==> src/rtl/lsu_pkg.sv <==
// lsu_pkg: funct3 codes, FSM states and the memory byte-swap shared with fetch
package lsu_pkg;
  localparam logic [2:0] F3_B  = 3'b000;
  localparam logic [2:0] F3_H  = 3'b001;
  localparam logic [2:0] F3_W  = 3'b010;
  localparam logic [2:0] F3_BU = 3'b100;
  localparam logic [2:0] F3_HU = 3'b101;
  typedef enum logic [2:0] {IDLE, LOAD, MERGE, WRITE, ERR, RESP} state_t;
  // Memory returns byte A on [31:24]; reorder so byte A lands on [7:0]
  function automatic logic [31:0] bswap(input logic [31:0] w);
    return {w[7:0], w[15:8], w[23:16], w[31:24]};
  endfunction
endpackage

==> src/rtl/load_store_unit_if.sv <==
// load_store_unit_if: core request/response handshake plus memory data port
interface load_store_unit_if;
  logic        req_valid;
  logic        req_ready;
  logic        req_write;
  logic [2:0]  req_funct3;
  logic [31:0] req_addr;
  logic [31:0] req_wdata;
  logic        resp_valid;
  logic        resp_ready;
  logic [31:0] resp_rdata;
  logic        resp_error;
  logic [31:0] mem_addr;
  logic        mem_wen;
  logic [31:0] mem_wdata;
  logic [31:0] mem_rdata;
  modport slave (
    input  req_valid, req_write, req_funct3, req_addr, req_wdata, resp_ready, mem_rdata,
    output req_ready, resp_valid, resp_rdata, resp_error, mem_addr, mem_wen, mem_wdata
  );
  modport master (
    output req_valid, req_write, req_funct3, req_addr, req_wdata, resp_ready, mem_rdata,
    input  req_ready, resp_valid, resp_rdata, resp_error, mem_addr, mem_wen, mem_wdata
  );
endinterface

==> src/rtl/lsu_lane.sv <==
// lsu_lane: lane extraction/extension for loads and lane merge for sub-word stores
module lsu_lane
  import lsu_pkg::*;
(
  input  logic [31:0] lw,
  input  logic [1:0]  off,
  input  logic [2:0]  funct3,
  input  logic [15:0] wdata,
  output logic [31:0] ld,
  output logic [31:0] st
);
  logic [4:0]  sh;
  logic [7:0]  b;
  logic [15:0] h;
  logic [31:0] mask;
  logic [31:0] ins;
  always_comb begin
    sh = {off, 3'b000};
    b = lw[sh +: 8];
    h = off[1] ? lw[31:16] : lw[15:0];
    ld = funct3 == F3_B  ? {{24{b[7]}}, b} :
         funct3 == F3_H  ? {{16{h[15]}}, h} :
         funct3 == F3_W  ? lw :
         funct3 == F3_BU ? {24'b0, b} :
         funct3 == F3_HU ? {16'b0, h} : '0;
    mask = funct3 == F3_H ? 32'h0000_FFFF << {off[1], 4'b0000} : 32'h0000_00FF << sh;
    ins = funct3 == F3_H ? {16'b0, wdata} << {off[1], 4'b0000} : {24'b0, wdata[7:0]} << sh;
    st = (lw & ~mask) | ins;
  end
endmodule

==> src/rtl/load_store_unit.sv <==
// load_store_unit: word-aligned RV32I load/store master with read-modify-write sub-word stores
module load_store_unit
  import lsu_pkg::*;
#(
  parameter int MEM_BYTES = 512
) (
  input logic clock,
  input logic reset,
  load_store_unit_if.slave bus
);
  state_t      state, next;
  logic [2:0]  r_f3;
  logic [1:0]  r_off;
  logic [31:0] r_wdata, merge, rdata_q, addr_q, wdata_q, lw, ld, st, aligned;
  logic        err_q, valid_q, wen_q, accept, legal, misaligned, err;
  assign lw = bswap(bus.mem_rdata);
  lsu_lane u_lane (
    .lw    (lw),
    .off   (r_off),
    .funct3(r_f3),
    .wdata (r_wdata[15:0]),
    .ld    (ld),
    .st    (st)
  );
  always_comb begin
    accept = state == IDLE && bus.req_valid;
    aligned = {bus.req_addr[31:2], 2'b00};
    legal = bus.req_funct3 inside {F3_B, F3_H, F3_W} ||
            (!bus.req_write && bus.req_funct3 inside {F3_BU, F3_HU});
    misaligned = (bus.req_funct3 inside {F3_H, F3_HU} && bus.req_addr[0]) ||
                 (bus.req_funct3 == F3_W && bus.req_addr[1:0] != 2'b00);
    err = !legal || misaligned || aligned > 32'(MEM_BYTES - 4);
    next = state;
    case (state)
      IDLE:             next = !accept ? IDLE : err ? ERR : !bus.req_write ? LOAD :
                               bus.req_funct3 == F3_W ? WRITE : MERGE;
      LOAD, WRITE, ERR: next = RESP;
      MERGE:            next = WRITE;
      RESP:             next = valid_q && bus.resp_ready ? IDLE : RESP;
      default:          next = IDLE;
    endcase
  end
  // Handshake outputs are registered, so they trail the state by one edge
  always_ff @(posedge clock) begin
    if (reset) begin
      state <= IDLE;
      valid_q <= 1'b0;
      rdata_q <= '0;
      err_q <= 1'b0;
      addr_q <= '0;
      wdata_q <= '0;
      wen_q <= 1'b0;
    end else begin
      state <= next;
      valid_q <= state == RESP && !(valid_q && bus.resp_ready);
      wen_q <= state == WRITE;
      if (accept) begin
        r_f3 <= bus.req_funct3;
        r_off <= bus.req_addr[1:0];
        r_wdata <= bus.req_wdata;
        rdata_q <= '0;
        err_q <= err;
        if (!err) addr_q <= aligned;
      end
      if (state == LOAD) rdata_q <= ld;
      if (state == MERGE) merge <= st;
      if (state == WRITE) wdata_q <= r_f3 == F3_W ? r_wdata : merge;
    end
  end
  assign bus.req_ready = state == IDLE;
  assign bus.resp_valid = valid_q;
  assign bus.resp_rdata = rdata_q;
  assign bus.resp_error = err_q;
  assign bus.mem_addr = addr_q;
  assign bus.mem_wen = wen_q && !reset;
  assign bus.mem_wdata = wdata_q;
endmodule

==> src/flat_wrapper.sv <==
// flat-port wrapper written by rule: the top's interface ports become plain ports
module load_store_unit_flat import lsu_pkg::*;
#(
  parameter int MEM_BYTES = 512
)
  (clock, reset, bus_req_valid, bus_req_write, bus_req_funct3, bus_req_addr, bus_req_wdata, bus_resp_ready, bus_mem_rdata, bus_req_ready, bus_resp_valid, bus_resp_rdata, bus_resp_error, bus_mem_addr, bus_mem_wen, bus_mem_wdata);
  load_store_unit_if bus_i ();
  input logic clock;
  input logic reset;
  input wire logic [$bits(bus_i.req_valid)-1:0] bus_req_valid;
  input wire logic [$bits(bus_i.req_write)-1:0] bus_req_write;
  input wire logic [$bits(bus_i.req_funct3)-1:0] bus_req_funct3;
  input wire logic [$bits(bus_i.req_addr)-1:0] bus_req_addr;
  input wire logic [$bits(bus_i.req_wdata)-1:0] bus_req_wdata;
  input wire logic [$bits(bus_i.resp_ready)-1:0] bus_resp_ready;
  input wire logic [$bits(bus_i.mem_rdata)-1:0] bus_mem_rdata;
  output wire logic [$bits(bus_i.req_ready)-1:0] bus_req_ready;
  output wire logic [$bits(bus_i.resp_valid)-1:0] bus_resp_valid;
  output wire logic [$bits(bus_i.resp_rdata)-1:0] bus_resp_rdata;
  output wire logic [$bits(bus_i.resp_error)-1:0] bus_resp_error;
  output wire logic [$bits(bus_i.mem_addr)-1:0] bus_mem_addr;
  output wire logic [$bits(bus_i.mem_wen)-1:0] bus_mem_wen;
  output wire logic [$bits(bus_i.mem_wdata)-1:0] bus_mem_wdata;
  assign bus_i.req_valid = bus_req_valid;
  assign bus_i.req_write = bus_req_write;
  assign bus_i.req_funct3 = bus_req_funct3;
  assign bus_i.req_addr = bus_req_addr;
  assign bus_i.req_wdata = bus_req_wdata;
  assign bus_i.resp_ready = bus_resp_ready;
  assign bus_i.mem_rdata = bus_mem_rdata;
  assign bus_req_ready = bus_i.req_ready;
  assign bus_resp_valid = bus_i.resp_valid;
  assign bus_resp_rdata = bus_i.resp_rdata;
  assign bus_resp_error = bus_i.resp_error;
  assign bus_mem_addr = bus_i.mem_addr;
  assign bus_mem_wen = bus_i.mem_wen;
  assign bus_mem_wdata = bus_i.mem_wdata;
  load_store_unit #(.MEM_BYTES(MEM_BYTES)) u_core (.clock(clock), .reset(reset), .bus(bus_i));
endmodule
==> config.mk <==
export PLATFORM = asap7
export DESIGN_NAME = load_store_unit_flat
export DESIGN_NICKNAME = d
export VERILOG_FILES = /design/src/rtl/lsu_pkg.sv /design/src/rtl/load_store_unit_if.sv /design/src/rtl/lsu_lane.sv /design/src/rtl/load_store_unit.sv /design/src/flat_wrapper.sv
export SDC_FILE = /design/constraint.sdc
export NUM_CORES = 1
export LEC_CHECK = 0
export ABC_AREA = 1
export ABC_CLOCK_PERIOD_IN_PS = 280
export BUFFER_PORTS_ARGS = -buffer_cell BUFx2_ASAP7_75t_R
export CORE_AREA = 1.5 1.5 17.1 17.3
export CORNER = BC
export CTS_BUF_LIST = BUFx4_ASAP7_75t_R
export CTS_CLUSTER_DIAMETER = 5
export CTS_CLUSTER_SIZE = 40
export DETAILED_ROUTE_END_ITERATION = 10
export DIE_AREA = 0 0 18.6 18.8
export MAX_ROUTING_LAYER = M5
export PLACE_DENSITY = 0.79
export REMOVE_ABC_BUFFERS = 1
export SLEW_MARGIN = 0
export SYNTH_ARGS = -nofsm -noshare
export SYNTH_HDL_FRONTEND = slang
export SYNTH_SLANG_ARGS = --single-unit
export TNS_END_PERCENT = 10
==> constraint.sdc <==
# times in ps, capacitances in fF
create_clock -name clock -period 280 [get_ports clock]
set_clock_uncertainty 15 [all_clocks]
set_input_delay 28 -clock clock [delete_from_list [all_inputs] [get_ports clock]]
set_output_delay 28 -clock clock [all_outputs]
set_load 5 [all_outputs]
After elaboration in Yosys (flattened, before gate mapping)
Cells that the tools add are included.

operators by class
  order comparisons = 1
  muxes and demuxes = 17
  shift-type cells = 5
  bitwise logic cells = 5
  reduce and logical (&&, ||, !) cells = 27
  equality and inequality tests = 13

operators by type and width
  kind                   count
  $mux 32                8
  $mux 16                3
  $and 32x32->32         1
  $gt 32x9->1 const B    1
  $not 32->32            1
  $or 32x32->32          1
  $shiftx 32x6->8        1
  $shl 16x5->32          1
  $shl 16x5->32 const A  1
  $shl 8x5->32           1
  $shl 8x5->32 const A   1
  $eq 3x3->1 const B     6
  $eq 3x2->1 const B     4
  $mux 3                 4
  $pmux 3 s4             1
  $eq 3x1->1 const B     3
  $logic_not 3->1        3
  $reduce_bool 2->1      4
  $logic_and 1x1->1      7
  $reduce_and 2->1       3
  $logic_not 1->1        4
  $logic_or 1x1->1       4
  $reduce_bool 3->1      1
  $reduce_or 3->1        1
  2 further kinds        3

storage, ports and cells
  output and inout port bits = 100
  input port bits = 104
  register bits after elaboration = 169
  logic and storage cells = 79

Logic depth before layout (Yosys ltp)
Gate-level depths: netlist (run 1).

  depth after elaboration = 10
  gate-level depth with buffers = 8
  depth with buffers taken out = 8

Cells and area by module
A second synthesis (run 1) with hierarchy kept.

unflattened totals
  cell total of the unflattened synthesis = 1112
  area total of the unflattened synthesis = 145.465 µm²

by module, submodules not included
  module           times used  area an instance (µm²)  seq. area each (µm²)  cells each
  load_store_unit  1           106.726                 49.280                763
  lsu_lane         1           38.739                  0.000                 349

Worst setup path before layout (run 1)
No wires, ideal clock.

  kind = register to register
  start = register u_core.state[2]
  end = register u_core.addr_q[11] (netlist: u_core.bus.mem_addr[11])
  setup time = 15.1 ps
  clock period less this slack = 210.9 ps
  arrival time = 180.8 ps
  path slack = 69.1 ps
  data required time = 249.9 ps
  cell stages (with the launch flop) = 8
  buffers on the path = 3
  path through = DFFHQNx1 > AND3x1 > BUFx2 > AND2x2 > BUFx3 > NAND2x2 > BUFx12f > AND3x4

between the ends
  word-level cells in the longest chain between the ends = 3

ends and longest elaborated chain
  element                     RTL line               source
  start, declared             load_store_unit.sv:11  state_t state, next;
  start signal, assigned      load_store_unit.sv:54  state <= next;
  $logic_not 3->1             -
  net bus_req_ready           flat_wrapper.sv:17     output wire logic [$bits(bus_i.req_ready)-1:0] bus_req_ready;
  $logic_and 1x1->1           load_store_unit.sv:26  accept = state == IDLE && bus.req_valid;
  $reduce_and 2->1 (no line)  -
  end signal, assigned        load_store_unit.sv:63  if (!err) addr_q <= aligned;
  end, declared               load_store_unit.sv:14  logic [31:0] r_wdata, merge, rdata_q, addr_q, wdata_q, lw, ld, st, aligned;

The timed path passes the listed nets, and every way through them passes these cells.
A chain may end at the register's enable or synchronous reset.

Worst setup path in the final report (run 1)
  start = register u_core.r_f3[2]
  end = register u_core.wdata_q[31] (netlist: u_core.bus.mem_wdata[31])

between the ends
  word-level cells in the longest chain between the ends = 2

ends and longest elaborated chain
  element                 RTL line               source
  start, declared         load_store_unit.sv:12  logic [2:0] r_f3;
  start signal, assigned  load_store_unit.sv:58  r_f3 <= bus.req_funct3;
  $eq 3x2->1              load_store_unit.sv:67  if (state == WRITE) wdata_q <= r_f3 == F3_W ? r_wdata : merge;
  $mux 32                 load_store_unit.sv:67
  end signal, assigned    load_store_unit.sv:67
  end, declared           load_store_unit.sv:14

Every way passes these cells.

==> reports/results.ini, run 1 <==
[power_and_ir_drop]
p_leak_nw=99.9
powerDensity_mw_per_mm2=15300
peakVddDrop_v=0.00518

[placed_design]
io_buffers=201
dp_hpwl_um=2200
dpl_cell_area_um2=144
place.gp.congestion=0.624

[critical_path]
cp-start-kind=flop
crit_chain=INVx1 -> OR3x1 -> INVx2 -> BUFx6f -> AO21x1 -> AO21x1 -> AOI21x1
setup.worst_path.start=u_core.r_f3[2]$_DFFE_PP_
cp_max_fo=57
crit_slowest_cell=DFFHQNx1
crit_top_cell=AO21x1
reg2regPathDepth=7
critPathKind=reg -> reg
rrSetupSlack_ps=36
crit_required_ps=309
r2r-end=u_core.bus.mem_wdata[31]$_SDFFE_PP0P_
arrival_ps=274
worst_setup_path_end_kind=flop
max_stage_delay_ps=46
crit_path_end=u_core.bus.mem_wdata[31]$_SDFFE_PP0P_
r2r-start=u_core.r_f3[2]$_DFFE_PP_

[synthesis]
synthDistinctLibCells=32
yosysSeqAreaShare_pct=38.2
synth_largest_area_cell=DFFHQNx1
netlist_top_cells_area=DFFHQNx1, NAND2x1, OAI21x1
avgSynthCellArea_um2=0.127
syn_area_um2=129
ys_warn_count=1
syn_inst=1014
synth_top_area_share_pct=38.2
ys_seq_elements=169

[die]
initial_core_util_pct=53.0
die_h_um=18.8
die-area_um2=350
rows=58
core-area_um2=244
die_x_um=18.6
ios=204

[drt]
drt-initial-drc-count=226
postRouteAntennaNets=0
drt_wl_total_um=3140
drc=0
drt-pass1-iter-count=4
vias=10300
vias_per_cell=6.68
wire_per_inst_um=2.04

[global_routing]
grt_pass1_vias=9848
grt_overflow=0
grt_pass1_wl_um=4900
grt_usage_pct=14.1
grt_max_degree=74

[clocking]
clock_latency_ps=57
cts.path.max_buffers=2
cts.sinks=169
cts_root_buffer=BUFx4
htreeDepth=4
cts_buffers=17
cts_tree=done
clkTransAtPathRegs_ps=22

[job]
cap_violations=0

[timing]
fin_hold_ws_ps=0.367
fin_tns_setup_ps=0
period_needed_ps=244
slew_violations=0
hold_violations=0
fmax_mhz=4090
period_share_pct=87.3
worst_slew_margin_rel_pct=46.6
rsz0062_at_grt=false
setup_viol=0
tightest_slew_ps=171

[final_layout]
fin_nets=1511
layout-drive-gt1-share_pct=41.3
diodes=0
syn_to_final_growth_pct=26.6
fin_area_um2=163

[worst_hold_path]
whs_path_depth=3
holdCritPathClass=in -> reg

[run_status]
status=completed

through the flow:
step | setup WS (ps) | power (mW) | std cells | util, %
floorplan | -222 | 1.74 | 946 | -
global placement | 56.7 | 1.88 | 1286 | 59.1
detailed placement | 51.4 | 1.89 | 1286 | 59.1
CTS | 45.2 | 2.50 | 1530 | 66.9
global route | 34.3 | 2.57 | 1536 | 67.1
finish | 35.5 | 2.51 | 1536 | 67.1
cells by family after synthesis:
group | count (synthesis) | share of synthesized area (%)
buf+inv | 234 | 10.1
flops | 169 | 38.2
simple gates | 276 | 21.6
compound gates | 334 | 30.1
other cells | 1 | 0.0339
metal layers:
layer / track usage (%) / wire length, um / share of wire [%] / vias to the layer above
M1: - / - / - / 4095
M2: 23.6 / 1130 / 36 / 5409
M3: 22.3 / 1540 / 49 / 638
M4: 4.34 / 371 / 12 / 113
M5: 2.46 / 100 / 3.2 / 0
M6: - / 0 / 0 / 0
M7: - / 0 / 0 / -
how the worst min path moves through the flow:
stage	from	endpoint
after floorplan	reset	u_core.bus.mem_addr[2]$_SDFFE_PP0P_
after global placement	u_core.merge[1]$_DFFE_PP_	u_core.merge[1]$_DFFE_PP_
after detailed placement	u_core.merge[6]$_DFFE_PP_	u_core.merge[6]$_DFFE_PP_
after CTS	bus_mem_rdata[3]	u_core.bus.resp_rdata[27]$_SDFFE_PP0P_
after global routing	bus_mem_rdata[3]	u_core.bus.resp_rdata[27]$_SDFFE_PP0P_
final	reset	u_core.bus.mem_wdata[31]$_SDFFE_PP0P_
power breakdown:
group	total [mW]	switching, mW	internal [mW]
logic	0.854	0.504	0.349
registers	1.10	0.0582	1.04
clock network	0.556	0.361	0.195
total	2.51	0.923	1.58
what timing repair did:
item                      CTS  global route
resized for setup           0             0
setup buffers               0             0
hold buffers              212             6
hold endpoints to repair  112             6
critical path, delay by kind of cell, from the launching register on:
family                 cells  cell delay (ps)
AO/OA/AOI/OAI              3               62
buffers and inverters      3               47
flip-flops                 1               46
AND/OR/NAND/NOR            1               21
area by class of cell:
| cell class | instances | area, um^2 |
|---|---|---|
| Tie cell | 2 | 0.0875 |
| Sequential cell | 169 | 49.3 |
| Tap cell | 116 | 3.38 |
| Timing Repair Buffer | 442 | 33.0 |
| Clock buffer | 19 | 1.94 |
| Inverter | 165 | 7.35 |
| Fill cell | 1180 | 80.2 |
| Multi-Input combinational cell | 610 | 66.7 |
| Clock inverter | 13 | 1.63 |
sequential cells by signal, summed over array words and instances (netlist names):
signal	count
u_core.merge	32
u_core.bus.mem_wdata	32
u_core.r_off	2
u_core.bus.resp_error	1
u_core.bus.resp_rdata	32
u_core.wen_q	1
u_core.state	3
u_core.r_wdata	32
u_core.bus.mem_addr	30
u_core.r_f3	3
u_core.bus.resp_valid	1
cell usage after synthesis:
cell type,instances
NOR2x2,4
BUFx4f,2
OAI22x1,8
AOI21x1,62
OA211x2,1
AO22x1,9
BUFx3,15
AOI221x1,22
OR3x1,2
BUFx4,1
NOR2x1,53
AO21x1,78
BUFx12f,2
AND4x1,1
INVx1,157
NAND2x2,4
NAND2x1,122
AND2x2,17
INVx3,1
TIELOx1,1
DFFHQNx1,169
AND3x1,41
OA21x2,54
AOI22x1,21
OAI21x1,79
NAND3x1,9
INVx2,7
AND3x4,20
OR4x1,1
OR2x2,1
NAND3x2,1
BUFx2,49
layout by cell type, fill, tap and decap left out, drive strengths merged, types with 2 or more instances in the layout:
cell,count
TIELO,2
AOI21,62
OAI22,8
OA21,54
OR3,2
NAND3,10
INV,176
NOR2,57
CKINVDC,2
BUF,461
AOI221,22
AND2,17
AO22,9
OAI21,79
DFFHQN,169
NAND2,126
AND3,61
AOI22,21
AO21,78
(Power assumes the default switching activity.)
==> run 2, diff against run 1 <==
--- a/config.mk
+++ b/config.mk
@@ -8,15 +8,18 @@
 export ABC_AREA = 1
 export ABC_CLOCK_PERIOD_IN_PS = 280
 export BUFFER_PORTS_ARGS = -buffer_cell BUFx2_ASAP7_75t_R
-export CORE_AREA = 1.5 1.5 17.1 17.3
+export CELL_PAD_IN_SITES_DETAIL_PLACEMENT = 0
+export CELL_PAD_IN_SITES_GLOBAL_PLACEMENT = 1
+export CORE_AREA = 1.5 1.5 18.6 18.8
 export CORNER = BC
 export CTS_BUF_LIST = BUFx4_ASAP7_75t_R
 export CTS_CLUSTER_DIAMETER = 5
 export CTS_CLUSTER_SIZE = 40
 export DETAILED_ROUTE_END_ITERATION = 10
-export DIE_AREA = 0 0 18.6 18.8
+export DIE_AREA = 0 0 20.1 20.3
+export HOLD_SLACK_MARGIN = 12.0
 export MAX_ROUTING_LAYER = M5
-export PLACE_DENSITY = 0.79
+export PLACE_DENSITY_LB_ADDON = 0.1
 export REMOVE_ABC_BUFFERS = 1
 export SLEW_MARGIN = 0
 export SYNTH_ARGS = -nofsm -noshare
==> run 2 against run 1 <==
Effect of this change:
- cell area increased by 4.7%
- sequential power barely moved
- first-iteration DRC count decreased by 46%
- critical endpoint is now u_core.merge[20]$_DFFE_PP_
- global-route usage decreased by 1.6 points
- critical path depth increased by 2
- clock power shrank 3%
- sequential share of layout area down 1.3 points
- worst setup slack lost 3.8 ps
- cell count grew 7.2%
- largest cell class unchanged
- critical path type unchanged
==> reports/results.ini, run 2 (synthesized netlist as in run 1, its figures left out) <==
[global_routing]
grt_overflow=0  ; unchanged
grt_pass1_vias=9871  ; was 9848
grt_max_degree=74  ; unchanged
grt_usage_pct=12.4  ; was 14.1%
grt_pass1_wl_um=5010  ; was 4900 um

[power_and_ir_drop]
powerDensity_mw_per_mm2=14900  ; was 15300 mW/mm^2
p_sw_share_pct=36.8  ; about the same
p_leak_nw=105  ; was 99.9 nW
p_clk_share_pct=21.1  ; was 22.2%
seq_power_share_pct=43.0  ; was 43.8%
power.internal_mw=1.61  ; was 1.58 mW
comb_power_share_pct=35.9  ; was 34.0%
peakVddDrop_v=0.00525  ; was 0.00518 V
p_switching_mw=0.939  ; was 0.923 mW

[drt]
drt_wl_total_um=3260  ; was 3140 um
drc=0  ; unchanged
wire_per_inst_um=1.98  ; was 2.04 um
drt-initial-drc-count=122  ; was 226
postRouteAntennaNets=0  ; unchanged
drt-pass1-iter-count=4  ; unchanged
vias=10300  ; about the same
vias_per_cell=6.26  ; was 6.68

[final_layout]
fill_cells=1712  ; was 1180
syn_to_final_growth_pct=32.5  ; was 26.6%
final_cell_mix=BUFx2, DFFHQNx1, INVx1  ; unchanged
layout-drive-gt1-share_pct=45.2  ; was 41.3%
fin_area_um2=171  ; was 163 um^2
layout_commonest_cell=BUFx2  ; unchanged
fin_nets=1612  ; was 1511
diodes=0  ; unchanged

[critical_path]
crit_required_ps=315  ; was 309 ps
cp_max_fo=15  ; was 57
cp-start-kind=flop  ; unchanged
arrival_ps=283  ; was 274 ps
critPathKind=reg -> reg  ; unchanged
worst_setup_path_end_kind=flop  ; unchanged
r2r-start=u_core.r_f3[0]$_DFFE_PP_  ; was u_core.r_f3[2]$_DFFE_PP_
reg2regPathDepth=9  ; was 7
r2r-end=u_core.merge[20]$_DFFE_PP_  ; was u_core.bus.mem_wdata[31]$_SDFFE_PP0P_
rrSetupSlack_ps=32  ; was 36 ps

[timing]
fin_hold_ws_ps=13.4  ; was 0.367 ps
tightest_slew_ps=201  ; was 171 ps
period_share_pct=88.7  ; was 87.3%
hold_violations=0  ; unchanged
rsz0062_at_grt=false  ; unchanged
setup_viol=0  ; unchanged
worst_slew_margin_rel_pct=37.0  ; was 46.6%
fmax_mhz=4030  ; was 4090 MHz
fin_ws_ps=31.7  ; was 35.5 ps
slew_violations=0  ; unchanged
period_needed_ps=248  ; was 244 ps

[clocking]
cts_setup_buffers=0  ; unchanged
cts_buffers=17  ; unchanged
htreeDepth=4  ; unchanged
clock_latency_ps=59  ; was 57 ps
cts.path.max_buffers=2  ; unchanged
cts.sinks=169  ; unchanged
cts_tree=done  ; unchanged
cts_resized=0  ; unchanged
clkTransAtPathRegs_ps=21  ; was 22 ps
cts_root_buffer=BUFx4  ; unchanged

[job]
cap_violations=0  ; unchanged

[die]
die_h_um=20.3  ; was 18.8 um
die_x_um=20.1  ; was 18.6 um
ios=204  ; unchanged
rows=63  ; was 58
initial_core_util_pct=44.5  ; was 53.0%
core-area_um2=290  ; was 244 um^2
die-area_um2=408  ; was 350 um^2

[worst_hold_path]
worstHoldEndpoint=u_core.bus.resp_rdata[25]$_SDFFE_PP0P_  ; was u_core.bus.mem_wdata[31]$_SDFFE_PP0P_
worstHoldStart=bus_mem_rdata[1]  ; was reset
holdCritPathClass=in -> reg  ; unchanged
whs_path_depth=7  ; was 3

[placed_design]
dpl_cell_area_um2=144  ; about the same
place.gp.congestion=0.592  ; was 0.624
place_ws_ps=36.4  ; was 51.4 ps
dp_hpwl_um=2240  ; was 2200 um
io_buffers=201  ; unchanged

[run_status]
status=completed  ; unchanged

## run 2: power by group through the flow
stage          combinational [mW]  clock [mW]  sequential (mW)
2_1_floorplan               0.593           0             1.15
3_3_place_gp                0.761           0             1.13
3_5_place_dp                0.764           0             1.13
4_1_cts                     0.897       0.548             1.10
5_1_grt                     0.959       0.573             1.10
6_report                    0.916       0.539             1.10
## run 2: layout make-up
type | count | area, um^2 | area share [%]
Clock buffer | 17 | 1.74 | 1.01
Clock inverter | 14 | 1.66 | 0.972
Inverter | 165 | 7.36 | 4.31
Sequential cell | 169 | 49.3 | 28.8
Timing Repair Buffer | 543 | 40.4 | 23.7
Multi-Input combinational cell | 610 | 66.7 | 39.0
Tap cell | 126 | 3.67 | 2.15
Tie cell | 2 | 0.0875 | 0.0512
## run 2: what timing repair did
action	4_1_cts	5_1_grt
hold buffers	266	57
hold endpoints to repair	127	40
endpoints found under the setup margin	0	0
## run 2: stage by stage
stage               power (mW)  TNS, ps  utilization (%)  cells
global route              2.63        0             58.9   1646
global placement          1.90        0             49.6   1292
finish                    2.55        0             58.9   1646
CTS                       2.54        0             57.5   1589
floorplan                 1.74   -12923                -    946
detailed placement        1.90        0             49.6   1292
## run 2: worst max path at each step
| stage | slack [ps] | depth (start not counted) | startpoint | endpoint |
|---|---|---|---|---|
| final | 32 | 9 | u_core.r_f3[0]$_DFFE_PP_ | u_core.merge[20]$_DFFE_PP_ |
| after global routing | 23 | 9 | u_core.r_f3[0]$_DFFE_PP_ | u_core.merge[20]$_DFFE_PP_ |
| after CTS | 35 | 9 | u_core.r_f3[0]$_DFFE_PP_ | u_core.merge[16]$_DFFE_PP_ |
| after detailed placement | 36 | 8 | bus_req_funct3[0] | u_core.bus.mem_addr[11]$_SDFFE_PP0P_ |
| after global placement | 37 | 8 | bus_req_funct3[0] | u_core.bus.mem_addr[13]$_SDFFE_PP0P_ |
| after floorplan | -222 | 5 | reset | u_core.merge[0]$_DFFE_PP_ |
## run 2: worst max-delay path, stage by stage, from the launching register on
cell and delay [ps]:
DFFHQNx1 54, INVx2 17, NAND2x1 15, NOR2x2 18, NOR2x2 11, NOR2x1 46, NOR2x1 16, BUFx2 18
OAI22x1 8, BUFx2 16
## run 2: per-layer routing
| metal | up-vias | part of all wire, % | routed length, um | track usage, % |
|---|---|---|---|---|
| M2 | 5445 | 39 | 1270 | 20.2 |
| M3 | 429 | 49 | 1610 | 19.8 |
| M4 | 127 | 7.2 | 233 | 3.27 |
| M1 | 4296 | - | - | - |
| M7 | - | 0 | 0 | - |
| M6 | 0 | 0 | 0 | - |
| M5 | 0 | 4.4 | 143 | 3.19 |
==> run 3, diff against run 2 <==
--- a/config.mk
+++ b/config.mk
@@ -6,17 +6,17 @@
 export NUM_CORES = 1
 export LEC_CHECK = 0
 export ABC_AREA = 1
-export ABC_CLOCK_PERIOD_IN_PS = 280
+export ABC_CLOCK_PERIOD_IN_PS = 295
 export BUFFER_PORTS_ARGS = -buffer_cell BUFx2_ASAP7_75t_R
 export CELL_PAD_IN_SITES_DETAIL_PLACEMENT = 0
 export CELL_PAD_IN_SITES_GLOBAL_PLACEMENT = 1
-export CORE_AREA = 1.5 1.5 18.6 18.8
+export CORE_AREA = 1.5 1.5 18 18.2
 export CORNER = BC
 export CTS_BUF_LIST = BUFx4_ASAP7_75t_R
 export CTS_CLUSTER_DIAMETER = 5
 export CTS_CLUSTER_SIZE = 40
 export DETAILED_ROUTE_END_ITERATION = 10
-export DIE_AREA = 0 0 20.1 20.3
+export DIE_AREA = 0 0 19.5 19.7
 export HOLD_SLACK_MARGIN = 12.0
 export MAX_ROUTING_LAYER = M5
 export PLACE_DENSITY_LB_ADDON = 0.1
==> constraint.sdc (replaced) <==
# times in ps, capacitances in fF
create_clock -name clock -period 295 [get_ports clock]
set_clock_uncertainty 15 [all_clocks]
set_input_delay 29.5 -clock clock [delete_from_list [all_inputs] [get_ports clock]]
set_output_delay 29.5 -clock clock [all_outputs]
set_load 5 [all_outputs]
==> run 3 against run 2 <==
Effect of this change:
- sequential share of layout area down 0.081 points
- global-route usage grew 0.42 points
- first-iteration DRC count grew 14%
- critical path depth down 1
- clock power is 13% higher
- routed wire length fell by 1.9%
- combinational power decreased by 5.9%
- total power is 1.6% lower
- largest power group unchanged
- cell area grew 0.28%
- clock-buffer cell count unchanged
- maximum frequency shrank 7.6%
==> reports/results.ini, run 3 (synthesized netlist as in run 1, its figures left out) <==
[run_status]
status=completed  ; unchanged

[critical_path]
cp-start-kind=flop  ; unchanged
cp_max_fo=16  ; was 15
crit_required_ps=332  ; was 315 ps
r2r-start=u_core.r_f3[0]$_DFFE_PP_  ; unchanged
arrival_ps=305  ; was 283 ps
rrSetupSlack_ps=26  ; was 32 ps
r2r-end=u_core.merge[19]$_DFFE_PP_  ; was u_core.merge[20]$_DFFE_PP_
critPathKind=reg -> reg  ; unchanged
worst_setup_path_end_kind=flop  ; unchanged
reg2regPathDepth=8  ; was 9

[placed_design]
dp_hpwl_um=2200  ; was 2240 um
dpl_cell_area_um2=144  ; about the same
place.gp.congestion=0.605  ; was 0.592
io_buffers=201  ; unchanged

[clocking]
clkTransAtPathRegs_ps=26  ; was 21 ps
cts.sinks=169  ; unchanged
htreeDepth=4  ; unchanged
clock_latency_ps=60  ; was 59 ps
cts_tree=done  ; unchanged
cts_root_buffer=BUFx4  ; unchanged
cts_buffers=17  ; unchanged
cts_setup_buffers=0  ; unchanged
cts.path.max_buffers=2  ; unchanged

[worst_hold_path]
holdCritPathClass=in -> reg  ; unchanged
whs_path_depth=6  ; was 7
worstHoldEndpoint=u_core.bus.resp_rdata[2]$_SDFFE_PP0P_  ; was u_core.bus.resp_rdata[25]$_SDFFE_PP0P_
worstHoldStart=bus_mem_rdata[26]  ; was bus_mem_rdata[1]

[final_layout]
layout_commonest_cell=BUFx2  ; unchanged
layout-drive-gt1-share_pct=44.8  ; was 45.2%
syn_to_final_growth_pct=32.9  ; was 32.5%
fin_nets=1600  ; was 1612
regArea_um2=49.3  ; unchanged
final_util_pct=63.2  ; was 58.9%
final_cell_mix=BUFx2, DFFHQNx1, INVx1  ; unchanged
fin_area_um2=171  ; about the same
multi_input_comb_area_um2=66.7  ; unchanged
fill_cells=1599  ; was 1712
diodes=0  ; unchanged

[power_and_ir_drop]
peakVddDrop_v=0.00672  ; was 0.00525 V
fin_total_pwr_mw=2.51  ; was 2.55 mW
powerDensity_mw_per_mm2=14700  ; was 14900 mW/mm^2
p_leak_nw=105  ; about the same

[drt]
postRouteAntennaNets=0  ; unchanged
drc=0  ; unchanged
wire_per_inst_um=1.96  ; was 1.98 um
drt-initial-drc-count=139  ; was 122
vias_per_cell=6.41  ; was 6.26
drt-pass1-iter-count=4  ; unchanged
drt_wl_total_um=3190  ; was 3260 um
vias=10500  ; was 10300

[timing]
worst_slew_margin_rel_pct=52.9  ; was 37.0%
fmax_mhz=3720  ; was 4030 MHz
period_share_pct=91.1  ; was 88.7%
fin_hold_ws_ps=12.3  ; was 13.4 ps
setup_viol=0  ; unchanged
tightest_slew_ps=151  ; was 201 ps
hold_violations=0  ; unchanged
period_needed_ps=269  ; was 248 ps
slew_violations=0  ; unchanged
rsz0062_at_grt=false  ; unchanged
fin_tns_setup_ps=0  ; unchanged

[die]
die-area_um2=384  ; was 408 um^2
ios=204  ; unchanged
initial_core_util_pct=47.6  ; was 44.5%
die_h_um=19.7  ; was 20.3 um
core-area_um2=271  ; was 290 um^2
rows=61  ; was 63
die_x_um=19.5  ; was 20.1 um

[global_routing]
grt_pass1_vias=9982  ; was 9871
grt_pass1_wl_um=4920  ; was 5010 um
grt_usage_pct=12.9  ; was 12.4%
grt_overflow=0  ; unchanged
grt_max_degree=50  ; was 74

[job]
cap_violations=0  ; unchanged

==> run 3: cell types whose count changed in the layout (fill, tap and decap cells not counted), sizes merged <==
cell / delta
CKINVDC: +6
BUF: -12
INV: -5
==> run 3: repair_timing <==
action / CTS / global route
gates resized for setup: 0 / 0
hold buffers: 269 / 42
endpoints found under the setup margin: 0 / 0
hold endpoints to repair: 124 / 35
==> run 3: worst max path at each step <==
stage / start / end / cells past startpoint
floorplan: reset / u_core.merge[0]$_DFFE_PP_ / 5
global placement: u_core.r_f3[0]$_DFFE_PP_ / u_core.merge[18]$_DFFE_PP_ / 8
detailed placement: u_core.r_f3[0]$_DFFE_PP_ / u_core.merge[21]$_DFFE_PP_ / 8
CTS: u_core.r_f3[0]$_DFFE_PP_ / u_core.merge[23]$_DFFE_PP_ / 8
global route: u_core.r_f3[0]$_DFFE_PP_ / u_core.merge[19]$_DFFE_PP_ / 8
finish: u_core.r_f3[0]$_DFFE_PP_ / u_core.merge[19]$_DFFE_PP_ / 8
==> run 3: through the flow <==
step | worst slack (ps) | std cells
3_5_place_dp | 40.3 | 1288
5_1_grt | 18.6 | 1631
6_report | 26.4 | 1631
2_1_floorplan | -208 | 946
3_3_place_gp | 45.4 | 1288
4_1_cts | 30.8 | 1589
==> run 3: cell type report <==
class / count / share of cell area (%)
clock buffers: 17 / 1.01
well taps: 122 / 2.07
multi-input cells: 610 / 38.9
clock inverters: 15 / 2.00
tie cells: 2 / 0.0510
flip-flops and latches: 169 / 28.7
repair buffers: 531 / 22.9
inverters: 165 / 4.29
==> run 3: worst max-delay path, cell delays in order (launching register included) <==
cell and delay, ps:
DFFHQNx1 56, INVx2 14, NAND2x1 17, NOR2x2 18, NOR2x2 28, NOR2x1 52
AO21x1 32, OAI22x1 9, BUFx2 17
==> run 3: per-layer routing <==
layer	vias up	track usage [%]	wire length, um
M1	4273	-	-
M2	5579	21.6	1250
M3	477	20.3	1560
M4	124	3.30	248
M5	0	2.91	135
M6	0	-	0
M7	-	-	0
==> run 3: power breakdown <==
part / switching (mW) / total (mW) / internal, mW
Clock: 0.410 / 0.609 / 0.199
Combinational: 0.494 / 0.862 / 0.368
Sequential: 0.0533 / 1.04 / 0.988
Total: 0.958 / 2.51 / 1.55
